<file path="config.mk">
export PLATFORM = asap7
export DESIGN_NAME = stopwatch_timer
export DESIGN_NICKNAME = d
export VERILOG_FILES = /design/src/rtl/stopwatch_timer_pkg.sv /design/src/rtl/stopwatch_tick_gen.sv /design/src/rtl/stopwatch_timer.sv
export SDC_FILE = /design/constraint.sdc
export NUM_CORES = 1
export LEC_CHECK = 0
export ABC_AREA = 1
export BUFFER_PORTS_ARGS = -buffer_cell BUFx3_ASAP7_75t_R
export CORE_MARGIN = 0.5
export CORE_UTILIZATION = 30
export CORNER = TC
export CTS_CLUSTER_DIAMETER = 15
export DETAILED_ROUTE_END_ITERATION = 10
export GPL_ROUTABILITY_DRIVEN = 1
export GPL_TIMING_DRIVEN = 0
export SLEW_MARGIN = 0
export SYNTH_ARGS = -nofsm -noshare
export SYNTH_HDL_FRONTEND = slang
export SYNTH_HIERARCHICAL = 1
export SYNTH_MINIMUM_KEEP_SIZE = 0
export SYNTH_SLANG_ARGS = --single-unit
</file>
<file path="constraint.sdc">
# times in ps, capacitances in fF
create_clock -name clk -period 848 [get_ports clk]
set_input_delay 84.8 -clock clk [delete_from_list [all_inputs] [get_ports clk]]
set_output_delay 84.8 -clock clk [all_outputs]
set_load 2 [all_outputs]
</file>
<file path="src/rtl/stopwatch_timer_pkg.sv">
// Shared types and constants for the stopwatch/countdown timer.
package stopwatch_timer_pkg;

    typedef enum logic [1:0] {
        IDLE  = 2'd0,
        RUN   = 2'd1,
        PAUSE = 2'd2,
        DONE  = 2'd3
    } state_e;

    localparam logic MODE_UP   = 1'b0;
    localparam logic MODE_DOWN = 1'b1;

endpackage

</file>
<file path="src/rtl/stopwatch_tick_gen.sv">
// Prescaler: pulses tick once every TICK_DIV enabled cycles.
module stopwatch_tick_gen #(
    parameter int TICK_DIV = 1
) (
    input  logic clk,
    input  logic reset,
    input  logic enable,
    input  logic clear,
    output logic tick
);

    localparam int CW = (TICK_DIV > 1) ? $clog2(TICK_DIV) : 1;
    localparam logic [CW-1:0] LAST = CW'(TICK_DIV - 1);

    logic [CW-1:0] cnt_q, cnt_d;

    always_comb begin
        cnt_d = cnt_q;
        if (clear) begin
            cnt_d = '0;
        end else if (enable) begin
            cnt_d = (cnt_q == LAST) ? '0 : cnt_q + 1'b1;
        end
    end

    assign tick = enable && (cnt_q == LAST);

    always_ff @(posedge clk) begin
        if (reset) begin
            cnt_q <= '0;
        end else begin
            cnt_q <= cnt_d;
        end
    end

endmodule

</file>
<file path="src/rtl/stopwatch_timer.sv">
// Dual-mode counter: stopwatch counting up, or timer counting down from a preset.
module stopwatch_timer
    import stopwatch_timer_pkg::*;
#(
    parameter int WIDTH    = 8,
    parameter int TICK_DIV = 1
) (
    input  logic             clk,
    input  logic             reset,
    input  logic             start,
    input  logic             mode,
    input  logic [WIDTH-1:0] timer_set,
    output logic [WIDTH-1:0] time_out,
    output logic             done
);

    localparam logic [WIDTH-1:0] TIME_MAX = '1;

    state_e           state_q, state_d;
    logic [WIDTH-1:0] time_q, time_d;
    logic             done_q, done_d;
    logic             mode_q, mode_d;
    logic             launch, tick_en, tick;

    // A start in RUN pauses on that very edge, so the prescaler must not step then.
    assign launch  = start && ((state_q == IDLE) || (state_q == DONE));
    assign tick_en = (state_q == RUN) && !start;

    stopwatch_tick_gen #(
        .TICK_DIV(TICK_DIV)
    ) u_tick_gen (
        .clk   (clk),
        .reset (reset),
        .enable(tick_en),
        .clear (launch),
        .tick  (tick)
    );

    always_comb begin
        state_d = state_q;
        time_d  = time_q;
        done_d  = done_q;
        mode_d  = mode_q;
        case (state_q)
            IDLE, DONE: begin
                if (start) begin
                    state_d = RUN;
                    done_d  = 1'b0;
                    mode_d  = mode;
                    time_d  = (mode == MODE_DOWN) ? timer_set : '0;
                end
            end
            RUN: begin
                if (start) begin
                    state_d = PAUSE;
                end else if ((mode_q == MODE_DOWN) && (time_q == '0)) begin
                    // Zero preset finishes without waiting for a tick.
                    state_d = DONE;
                    done_d  = 1'b1;
                end else if (tick) begin
                    if (mode_q == MODE_UP) begin
                        if (time_q == TIME_MAX) begin
                            state_d = DONE;
                            done_d  = 1'b1;
                        end else begin
                            time_d = time_q + 1'b1;
                        end
                    end else begin
                        time_d = time_q - 1'b1;
                        if (time_q == WIDTH'(1)) begin
                            state_d = DONE;
                            done_d  = 1'b1;
                        end
                    end
                end
            end
            PAUSE: begin
                if (start) begin
                    state_d = RUN;
                end
            end
            default: state_d = IDLE;
        endcase
    end

    always_ff @(posedge clk) begin
        if (reset) begin
            state_q <= IDLE;
            time_q  <= '0;
            done_q  <= 1'b0;
            mode_q  <= MODE_UP;
        end else begin
            state_q <= state_d;
            time_q  <= time_d;
            done_q  <= done_d;
            mode_q  <= mode_d;
        end
    end

    assign time_out = time_q;
    assign done     = done_q;

endmodule

</file>
Yosys cells after proc, flatten, opt, wreduce, memory -nomap -nowiden. Index checks and enable logic that the tools add are counted.

Bits of input ports: 12. Logic and storage cells: 67. Output and inout port bits: 9. Register bits: 13.

Bitwise operators: 1. Mux-type cells: 25. Add/sub/neg operators: 3. Reduce and logical (&&, ||, !) cells: 16. Equal/unequal tests: 17.

Operator list (count): 8-bit 2-to-1 mux (7); 8-bit case mux with 2 select lines (1); 2-bit 2-to-1 mux (7); 6-bit AND reduction (2); 5-bit by 3-bit inequality test with 1-bit output (second input constant) (2); 8-bit by 1-bit adder with 8-bit output (second input constant) (1); 8-bit by 1-bit equality test with 1-bit output (second input constant) (1); 8-bit equality test (second input constant) (1); 8-bit zero test (1); 1-bit 2-to-1 mux (8); 2-bit inequality test (second input constant) (4); 4-bit by 2-bit inequality test with 1-bit output (second input constant) (2); 8-bit by 1-bit subtractor with 8-bit output (second input constant) (1); 2-bit equality test (second input constant) (2); 1-bit logical AND (4); 4-bit by 3-bit inequality test with 1-bit output (second input constant) (1); 2-bit case mux with 2 select lines (1); 4-bit AND reduction (1); 2-bit OR reduction (2); 3-bit by 2-bit inequality test with 1-bit output (second input constant) (1); 3-bit inequality test (second input constant) (1); 3-bit OR reduction (1); 2-bit by 1-bit equality test with 1-bit output (second input constant) (1); 2-bit zero test (1); 8 further kinds (8).

Logic depth before layout (Yosys ltp). Gate-level depths: netlist (run 1).

Word-level depth: 7. Mapped depth: 11. Mapped depth without buffers: 10.

Cells and area by module. Netlist (run 1), hierarchy kept.

Modules (own cells, without submodules): stopwatch_timer (seq. area each 3.499 um2, cells each 169, instances 1, area an instance 19.289 um2); stopwatch_tick_gen (seq. area each 0.000 um2, cells each 1, instances 1, area an instance 0.073 um2).

Worst setup path after synthesis (run 1). Ideal clock, no wire load.

Kind: input-to-reg. From: input start. To: register time_q[4], in the netlist time_out[4]. Buffers on the path: 1. Library setup time: 20.1 ps. Path slack: 560.0 ps. Arrival: 268.0 ps. Cell stages on the path: 11. Data required time: 827.9 ps. Cells stage by stage: NOR2x1 -> NAND2x1 -> INVx1 -> BUFx2 -> NOR2x2 -> AOI21x1 -> OAI21x1 -> NOR2x2 -> INVx2 -> NOR2x2 -> NOR2x2.

Longest elaborated chain between the ends: 5. Elaborated cells between the ends (all ways): 7. Classes of those cells: eq/ne: 3; reduce/logical: 4.

RTL lines: start: declaration (RTL line stopwatch_timer.sv:10) `input logic start,`; 1-bit zero test (RTL line stopwatch_timer.sv:27) `assign tick_en = (state_q == RUN) && !start;`; 1-bit logical AND (RTL line stopwatch_timer.sv:27); named net tick_en (RTL line stopwatch_timer.sv:23) `logic launch, tick_en, tick;`; 1-bit logical AND (RTL line stopwatch_tick_gen.sv:26) `assign tick = enable && (cnt_q == LAST);`; named net tick (RTL line stopwatch_timer.sv:23); 2-bit inequality test (no source line); 6-bit AND reduction (no source line); end signal: assignment (RTL line stopwatch_timer.sv:94) `time_q <= time_d;`; end: declaration (RTL line stopwatch_timer.sv:20) `logic [WIDTH-1:0] time_q, time_d;`.

The timed path passes the listed nets, and every way through them passes these cells. A chain may end at the register's enable or synchronous reset.

Final worst setup path (run 1).
From: register state_q[0]. To: register time_q[4], in the netlist time_out[4].

Longest elaborated chain between the ends: 5. Elaborated cells between the ends (all ways): 14. Classes of those cells: eq/ne: 7; mux: 1; reduce/logical: 6.

RTL lines: start: declaration (RTL line stopwatch_timer.sv:19) `state_e state_q, state_d;`; start signal: assignment (RTL line stopwatch_timer.sv:93) `state_q <= state_d;`; 2-bit by 1-bit equality test with 1-bit output (RTL line stopwatch_timer.sv:27); 1-bit logical AND (RTL line stopwatch_timer.sv:27); named net tick_en (RTL line stopwatch_timer.sv:23); 1-bit logical AND (RTL line stopwatch_tick_gen.sv:26); named net tick (RTL line stopwatch_timer.sv:23); 2-bit inequality test (no source line); 6-bit AND reduction (no source line).

The timed path passes the listed nets, and every way through them passes these cells.

==> results of run 1 <==
-- critical path, stage by stage, from the launching register on --
cell,delay [ps]
DFFHQNx1,77
NOR2x1,27
NAND2x1,23
INVx1,11
BUFx2,22
NOR2x2,13
AOI21x1,16
OAI21x1,23
NOR2x2,39
INVx2,18
NOR2x2,15
NOR2x2,9
-- flip-flops by register name, indices dropped and copies added, names as in the netlist --
register and cells:
time_out 8, state_q 2, done 1, mode_q 1
-- power by group through the flow --
stage          sequential (mW)  combinational (mW)  clock, mW
2_1_floorplan           0.0204              0.0264          0
3_3_place_gp            0.0205              0.0316          0
3_5_place_dp            0.0205              0.0317          0
4_1_cts                 0.0198              0.0317    0.00971
5_1_grt                 0.0198              0.0331     0.0102
6_report                0.0197              0.0314    0.00965
-- layout by cell type, fill, tap and decap left out, types with 5 or more instances in the layout --
| cell type | instances |
|---|---|
| BUFx2 | 6 |
| NAND2x1 | 25 |
| BUFx3 | 25 |
| NAND3x1 | 9 |
| AOI21x1 | 18 |
| OAI21x1 | 15 |
| NOR2x2 | 5 |
| NOR3x1 | 5 |
| AND2x2 | 5 |
| INVx1 | 22 |
| DFFHQNx1 | 12 |
| AO21x1 | 7 |
| NOR2x1 | 16 |
-- per-layer routing --
metal | track usage [%] | vias to the layer above | wire length [um]
M1 | - | 589 | -
M2 | 14.8 | 726 | 157
M3 | 10.9 | 37 | 163
M4 | 2.14 | 11 | 17
M5 | 0.925 | 0 | 7
M6 | 0 | 0 | 0
M7 | 0 | - | 0
-- cells by family after synthesis --
| group | Yosys count |
|---|---|
| buffers and inverters | 36 |
| XOR/XNOR | 2 |
| AND/OR/NAND/NOR | 71 |
| AO/OA/AOI/OAI | 49 |
| flip-flops | 12 |
-- cell usage after synthesis --
cell | instances | share of area, %
NOR2x2 | 5 | 3.8
NAND2x1 | 25 | 11
OA21x2 | 4 | 2.1
INVx1 | 22 | 5.0
NAND2x2 | 4 | 3.0
NOR2x1 | 16 | 7.2
BUFx6f | 1 | 0.75
AO22x1 | 1 | 0.68
AOI211x1 | 3 | 2.7
BUFx3 | 6 | 2.7
NOR3x1 | 5 | 4.1
INVx2 | 3 | 0.90
XOR2x2 | 2 | 1.7
AO32x1 | 1 | 0.60
NAND3x1 | 9 | 7.5
AND2x2 | 5 | 2.3
AOI21x1 | 18 | 11
BUFx4f | 1 | 0.60
AND3x1 | 2 | 0.90
BUFx2 | 3 | 1.1
OAI21x1 | 15 | 9.0
DFFHQNx1 | 12 | 18
AO21x1 | 7 | 3.2
-- area by class of cell --
| class | count | area share (%) |
|---|---|---|
| repair buffers | 19 | 7.25 |
| well taps | 58 | 7.37 |
| plain buffers | 11 | 4.39 |
| multi-input cells | 122 | 59.8 |
| inverters | 25 | 4.96 |
| flip-flops and latches | 12 | 15.3 |
| clock buffers | 3 | 0.954 |
-- worst paths after layout --
check | startpoint | to | slack, ps | cells past startpoint
worst max-delay path | state_q[0] | time_out[4] | 542 | 11
worst min-delay path | done | done | 53 | 1
worst max register to register | state_q[0] | time_out[4] | 542 | 11
worst min register to register | done | done | 53 | 1
-- through the flow --
stage          cell area [um^2]  hold slack, ps  total power [mW]  setup WS, ps
2_1_floorplan              19.4            51.5            0.0468           560
3_3_place_gp               22.7            53.2            0.0520           517
3_5_place_dp               22.7            53.3            0.0521           516
4_1_cts                    22.9            53.1            0.0612           540
5_1_grt                    22.9            54.7            0.0632           526
6_report                   22.9            52.6            0.0608           542
==> run_results.csv, run 1 <==
group,metric,value,unit
die,io_pins,21,
timing,hold_viol,0,
pwr,clockPowerShare,15.9,%
clocking,postCtsSetupBuffers,0,
detailed_routing,routed-via-count,1363,
logic_synthesis,yosysWarnings,33,
clocking,cts.path.max_buffers,2,
clocking,cts_inserted_buffers,3,
detailed_routing,dr.pass1.iters,2,
setup_path,path_max_fanout,7,
timing,rsz0062_at_grt,"false",
grt,grt_pass1_vias,1308,
cells_and_area,final_cells,250,
die,fp.dieH,9.03,um
clocking,clk_pin_slew,25,ps
hold_path,hold_class,"flip-flop to flip-flop",
grt,grt_max_degree,11,
timing,fin_crit_sh,36.1,%
setup_path,required,879,ps
flow_run,cap_violations,0,
cells_and_area,nets,206,
placed_design,io_buffers,19,
timing,relSlewSlack,73.6,%
timing,finalMaxSlewViolations,0,
clocking,holdBufCountCts,0,
setup_path,cp-end-kind,"flip-flop",
pwr,netSwitchingFraction,43.5,%
pwr,power_frac_comb,51.7,%
grt,grt-ovfl-total,0,
logic_synthesis,syn_area_per_cell,0.114,um^2
clocking,cts_sinks,12,
pwr,power.leakage,18.2,nW
logic_synthesis,syn-num-nets,182,
detailed_routing,drtIter0Drc,36,
clocking,cts_resized,0,
pwr,p_per_area,2650,nW/um^2
placed_design,dp.cells,247,
timing,setup-violations-final,0,
grt,track_usage,5.92,%
logic_synthesis,synth_compound_area_share,29.1,%
cells_and_area,layout.area.seq,3.50,um^2
clocking,htree_num_levels,1,
detailed_routing,drc,0,
cells_and_area,postLayoutCoreUtil,36.6,%
cells_and_area,diodes,0,
pwr,vdd_drop_max,0.689,mV
detailed_routing,wirelength,346,um
clocking,cts_tree,"built",
die,die_area,81.6,um^2
placed_design,hpwl,277,um
pwr,seq_power_share,32.5,%
run_status,status,"complete, no violations",
setup_path,startpoint_type,"flip-flop",
detailed_routing,via_per_inst,5.45,
logic_synthesis,syn_area,19.4,um^2
logic_synthesis,synth_comb_area_leader,"simple AND/OR/NAND/NOR gates",
cells_and_area,area_delta_synth_final,18.5,%
die,start_util,30.9,%
timing,fin_tns_setup,0,ps
timing,finalCriticalPeriod,306,ps
detailed_routing,avgRoutedWirePerCell,1.38,um
pwr,p_sw,26.5,uW
logic_synthesis,yosys.area_share.simple,40.1,%
logic_synthesis,synth_xor_area_share,1.66,%
cells_and_area,layout-drive-gt1-share,29.2,%
die,placementRows,29,
setup_path,critical_path_class,"flip-flop to flip-flop",
die,fp.dieW,9.03,um
timing,tightest_slew,84.5,ps
clocking,root_buffer,"BUFx2",
logic_synthesis,yosys_register_bits,12,
die,core-area,62.6,um^2
cells_and_area,multiInputGateArea,13.7,um^2
clocking,clock_latency,42,ps
logic_synthesis,syn_inst,170,
timing,clock.fmax,3.27,GHz
grt,grt_pass1_wl,584,um
cells_and_area,fillers,342,
timing,fin_skew,2.37,ps
detailed_routing,antenna_left,0,
logic_synthesis,yosysUniqueCellTypes,23,
setup_path,arrival,337,ps
logic_synthesis,yosysSeqAreaShare,18.1,%
logic_synthesis,synth-adder-area-share,0,%
pwr,internal_power,34.3,uW
placed_design,gp_congestion,0.494,
(Power assumes the default switching activity.)
==> run 2, diff against run 1 <==
Settings changed: ABC_AREA 1 to 0.
Clock period 848 ps to 320 ps, I/O delays scaled along.
==> run_results.csv, run 2 <==
group,metric,value,unit
detailed_routing,wirelength,292,um
placed_design,post_dp_cell_area,18.0,um^2
setup_path,crit_end,"time_out[5]",
logic_synthesis,yosysSeqAreaShare,23.6,%
setup_path,r2r-end,"time_out[5]",
placed_design,preCtsSetupSlack,-9.74,ps
pwr,p_per_area,7550,nW/um^2
cells_and_area,largest_register_ffs,8,
logic_synthesis,synth_async_sr_flop_share,0,%
timing,rsz0062_at_grt,"false",
cells_and_area,diodes,0,
logic_synthesis,yosys_register_bits,12,
flow_run,cap_violations,0,
detailed_routing,avgRoutedWirePerCell,1.41,um
grt,grt_pass1_vias,1100,
logic_synthesis,yosysUniqueCellTypes,28,
logic_synthesis,synthFlopType,"DFFHQNx1",
cells_and_area,mostFrequentLayoutCell,"BUFx3",
clocking,root_buffer,"BUFx2",
detailed_routing,routed-via-count,1205,
logic_synthesis,syn_area_per_cell,0.115,um^2
cells_and_area,final_cells,207,
setup_path,startpoint_type,"flip-flop",
timing,fin_skew,2.23,ps
logic_synthesis,synthMostInstantiatedCell,"INVx1",
setup_path,cpLargestDelayFamily,"simple AND/OR/NAND/NOR gates",
placed_design,dp.cells,198,
setup_path,cp.depth,9,
setup_path,reg2reg_depth,9,
placed_design,io_buffers,19,
cells_and_area,nets,171,
setup_path,path_buf_inv,3,
grt,grt_pass1_wl,473,um
grt,grt_max_degree,11,
die,fp.dieW,8.03,um
die,io_pins,21,
placed_design,hpwl,222,um
setup_path,critical_path_class,"flip-flop to flip-flop",
setup_path,path_max_fanout,6,
setup_path,crit_slowest_cell,"DFFHQNx1",
logic_synthesis,yosysWarnings,33,
grt,track_usage,5.88,%
pwr,power.leakage,16.5,nW
setup_path,crit_top_cell,"BUFx2",
cells_and_area,area_delta_synth_final,26.2,%
cells_and_area,final_cell_mix,"BUFx3 (27), INVx1 (16), DFFHQNx1 (12)",
logic_synthesis,syn_inst,129,
placed_design,gp_congestion,0.486,
die,die_area,64.4,um^2
timing,whs,13.5,ps
setup_path,cp-end-kind,"flip-flop",
detailed_routing,drtIter0Drc,20,
clocking,clock_latency,41,ps
timing,finalMaxSlewViolations,0,
timing,fin_tns_setup,0,ps
cells_and_area,final_area,18.7,um^2
die,core-area,47.0,um^2
clocking,cts.path.max_buffers,2,
setup_path,rr_startpoint,"state_q[1]",
die,placementRows,25,
setup_path,arrival,343,ps
clocking,cts_tree,"built",
timing,finalCriticalPeriod,311,ps
clocking,cts_resized,0,
setup_path,crit_chain,"AND3x1 -> BUFx2 -> BUFx2 -> INVx1 -> OR3x1 -> AO21x1 -> AO21x2 -> OR5x1 -> NAND2x1",
setup_path,slowest_delay,70,ps
logic_synthesis,yosys.area.top_type_share,23.6,%
timing,clock.fmax,3.22,GHz
logic_synthesis,yosys-top-cells-area,"DFFHQNx1 (24%), AO21x1 (7.1%), AND3x1 (6.5%)",
clocking,cts_sinks,12,
logic_synthesis,syn_area,14.8,um^2
detailed_routing,drc,0,
detailed_routing,antenna_left,0,
pwr,power,141,uW
logic_synthesis,syn-num-nets,141,
timing,tightest_slew,71.2,ps
detailed_routing,dr.pass1.iters,2,
timing,fin_crit_sh,97.1,%
timing,relSlewSlack,77.7,%
timing,fin_ws,9.25,ps
timing,setup-violations-final,0,
logic_synthesis,yosys.area.top_type,"DFFHQNx1",
die,fp.dieH,8.03,um
grt,grt-ovfl-total,0,
cells_and_area,fillers,252,
cells_and_area,postLayoutCoreUtil,39.8,%
detailed_routing,via_per_inst,5.82,
setup_path,required,352,ps
clocking,htree_num_levels,1,
clocking,clk_pin_slew,23,ps
setup_path,cp-startpoint,"state_q[1]",
pwr,vdd_drop_max,1.40,mV
setup_path,rrSetupSlack,9,ps
cells_and_area,layout-drive-gt1-share,42.7,%
die,start_util,31.5,%
run_status,status,"complete, no violations",
hold_path,hold_class,"input pin to flip-flop",
timing,hold_viol,0,
clocking,cts_inserted_buffers,3,
logic_synthesis,ys_top_cells_by_count,"INVx1 (17), AO21x1 (12), DFFHQNx1 (12), AND3x1 (11), NAND2x1 (11)",
run 2: layout make-up:
type | count | area, um^2 | share of cell area, %
plain buffers | 12 | 1.14 | 6.08
clock buffers | 3 | 0.219 | 1.17
inverters | 17 | 0.758 | 4.06
multi-input cells | 88 | 9.45 | 50.5
flip-flops and latches | 12 | 3.50 | 18.7
well taps | 50 | 1.46 | 7.80
repair buffers | 25 | 2.17 | 11.6
run 2: cell families after synthesis:
family | share of synthesized area (%)
compound gates | 23.8
flops | 23.6
buf+inv | 12.7
simple gates | 32.1
xor+xnor | 7.78
run 2: metal layers:
layer / global-route usage (%) / routed length [um] / vias up
M1: - / - / 496
M2: 13.0 / 119 / 641
M3: 11.7 / 149 / 53
M4: 2.33 / 17 / 15
M5: 1.39 / 6 / 0
M6: 0 / 0 / 0
M7: 0 / 0 / -
run 2: worst min-delay path by stage:
stage,startpoint,end,slack (ps),cells past startpoint
2_1_floorplan,reset,done,28,1
3_3_place_gp,reset,done,46,2
3_5_place_dp,reset,done,46,2
4_1_cts,reset,done,13,3
5_1_grt,reset,done,12,3
6_report,reset,done,13,3
run 2: worst min-delay path, cell delays in order:
cell	delay (ps)
BUFx2	13
BUFx3	16
AOI211x1	9
run 2: repair_timing:
| item | 4_1_cts | 5_1_grt |
|---|---|---|
| endpoints found under the hold margin | 1 | 0 |
| endpoints found under the setup margin | 1 | 1 |
| setup buffers | 1 | 4 |
| hold buffers | 1 | 0 |
run 2: power breakdown:
| part | switching, mW | internal [mW] | leakage [nW] | total, mW |
|---|---|---|---|---|
| clock | 0.0149 | 0.00971 | 0.205 | 0.0246 |
| sequential | 0.00302 | 0.0497 | 2.69 | 0.0527 |
| combinational | 0.0294 | 0.0343 | 13.6 | 0.0637 |
==> run 3, diff against run 2 <==
Settings changed: PLACE_DENSITY set to 0.62, RECOVER_POWER set to 25.
==> run_results.csv, run 3 (synthesized netlist as in run 2, its figures left out) <==
group,metric,value,unit
grt,grt_pass1_vias,1087,
setup_path,cp-startpoint,"state_q[0]",
detailed_routing,dr.pass1.iters,4,
cells_and_area,area_delta_synth_final,25.2,%
placed_design,hpwl,226,um
cells_and_area,final_cells,207,
detailed_routing,drtIter0Drc,25,
flow_run,cap_violations,0,
pwr,power_frac_comb,42.5,%
clocking,cts_resized,0,
setup_path,crit_slowest_cell,"DFFHQNx1",
grt,track_usage,5.76,%
cells_and_area,multiInputGateArea,9.45,um^2
clocking,cts.path.max_buffers,2,
placed_design,io_buffers,19,
clocking,cts_sinks,12,
pwr,internal_power,97.7,uW
cells_and_area,layout.area.seq,3.50,um^2
timing,setup-violations-final,0,
setup_path,slowest_delay,60,ps
timing,tightest_slew,65.2,ps
detailed_routing,drc,0,
clocking,root_buffer,"BUFx2",
hold_path,hold_class,"input pin to flip-flop",
detailed_routing,via_per_inst,5.93,
timing,relSlewSlack,79.6,%
setup_path,reg2reg_depth,10,
timing,finalMaxSlewViolations,0,
cells_and_area,mostFrequentLayoutCell,"BUFx3",
detailed_routing,routed-via-count,1228,
setup_path,arrival,344,ps
cells_and_area,largest_register_ffs,8,
setup_path,startpoint_type,"flip-flop",
clocking,cts_tree,"built",
pwr,p_per_area,7900,nW/um^2
pwr,power,147,uW
clocking,clock_latency,42,ps
detailed_routing,wirelength,295,um
setup_path,rrSetupSlack,10,ps
timing,rsz0062_at_grt,"false",
setup_path,required,353,ps
setup_path,path_buf_inv,4,
die,placementRows,25,
die,fp.dieW,8.03,um
timing,fin_skew,2.97,ps
detailed_routing,avgRoutedWirePerCell,1.43,um
clocking,htree_num_levels,1,
setup_path,rr_startpoint,"state_q[0]",
pwr,netSwitchingFraction,33.3,%
die,die_area,64.4,um^2
cells_and_area,final_cell_mix,"BUFx3 (24), INVx1 (16), BUFx2 (14)",
die,io_pins,21,
placed_design,gp_congestion,0.488,
hold_path,holdPathEnd,"done",
grt,grt_pass1_wl,475,um
timing,fin_crit_sh,97.0,%
cells_and_area,layout-drive-gt1-share,42.7,%
setup_path,critical_path_class,"flip-flop to flip-flop",
hold_path,worstHoldPathCells,3,
setup_path,crit_chain,"INVx2 -> AND3x1 -> BUFx2 -> BUFx2 -> INVx1 -> OR3x1 -> AO21x1 -> AO21x2 -> OR5x1 -> NAND2x1",
die,core-area,47.0,um^2
setup_path,r2r-end,"time_out[5]",
pwr,power.leakage,16.0,nW
pwr,p_sw,48.8,uW
die,fp.dieH,8.03,um
cells_and_area,nets,170,
clocking,cts_inserted_buffers,3,
setup_path,cpLargestDelayFamily,"simple AND/OR/NAND/NOR gates",
setup_path,path_max_fanout,6,
timing,finalCriticalPeriod,310,ps
die,start_util,31.5,%
cells_and_area,diodes,0,
detailed_routing,antenna_left,0,
grt,grt_max_degree,11,
grt,grt-ovfl-total,0,
pwr,seq_power_share,35.8,%
pwr,clockPowerShare,21.7,%
clocking,clk_pin_slew,26,ps
setup_path,cp-end-kind,"flip-flop",
cells_and_area,final_area,18.5,um^2
cells_and_area,fillers,242,
setup_path,crit_top_cell,"BUFx2",
pwr,vdd_drop_max,1.33,mV
run_status,status,"complete, no violations",
hold_path,min_from,"reset",
timing,clock.fmax,3.22,GHz
placed_design,post_dp_cell_area,18.0,um^2
placed_design,dp.cells,198,
timing,hold_viol,0,
==> run 3: cell types whose count changed in the layout (fill, tap and decap cells not counted) <==
cell and change:
BUFx3 -3, BUFx4f +1, BUFx2 +4, BUFx6f -2
==> run 3: power groups by stage <==
stage	logic (mW)	registers, mW	clock network (mW)
3_3_place_gp	0.0608	0.0548	0
4_1_cts	0.0625	0.0528	0.0321
6_report	0.0622	0.0525	0.0318
3_5_place_dp	0.0614	0.0549	0
5_1_grt	0.0647	0.0527	0.0334
2_1_floorplan	0.0494	0.0544	0
==> run 3: per-stage QoR <==
stage                     hold slack (ps)  setup slack, ps  utilization (%)  setup TNS (ps)
after floorplan                      27.7             3.08                -               0
after global placement               46.0            -5.26             38.2           -5.26
after detailed placement             45.8            -9.23             38.2           -9.23
after CTS                            11.5             6.14             39.3               0
after global routing                 11.7             1.65             39.4               0
final                                12.2             9.52             39.4               0
==> run 3: layer usage <==
| layer | track usage, % | wire, um | up-vias |
|---|---|---|---|
| M6 | 0 | 0 | 0 |
| M3 | 11.4 | 146 | 65 |
| M5 | 1.92 | 9 | 0 |
| M1 | - | - | 495 |
| M2 | 12.9 | 116 | 653 |
| M7 | 0 | 0 | - |
| M4 | 1.58 | 22 | 15 |
==> run 3: worst max path at each step <==
stage,to,depth (start not counted)
6_report,time_out[5],10
2_1_floorplan,time_out[5],10
4_1_cts,time_out[5],10
3_3_place_gp,time_out[5],10
5_1_grt,time_out[5],10
3_5_place_dp,time_out[5],10
==> run 3: repair_timing <==
item                                    CTS  global route
endpoints found under the setup margin    1             1
hold buffers                              1             0
pin swaps                                 0             0
hold endpoints to repair                  1             0
setup buffers                             1             3
==> run 3: worst min-delay path: cells and delay by family <==
kind | cells | cell delay, ps
AO/OA/AOI/OAI | 1 | 9
buffers and inverters | 2 | 30
==> run 3: layout make-up <==
class | count | share of cell area (%)
multi-input combinational | 88 | 50.9
inverter | 17 | 4.09
tap | 50 | 7.86
buffer | 12 | 5.35
sequential | 12 | 18.9
clock buffer | 4 | 1.81
timing repair buffer | 24 | 11.1
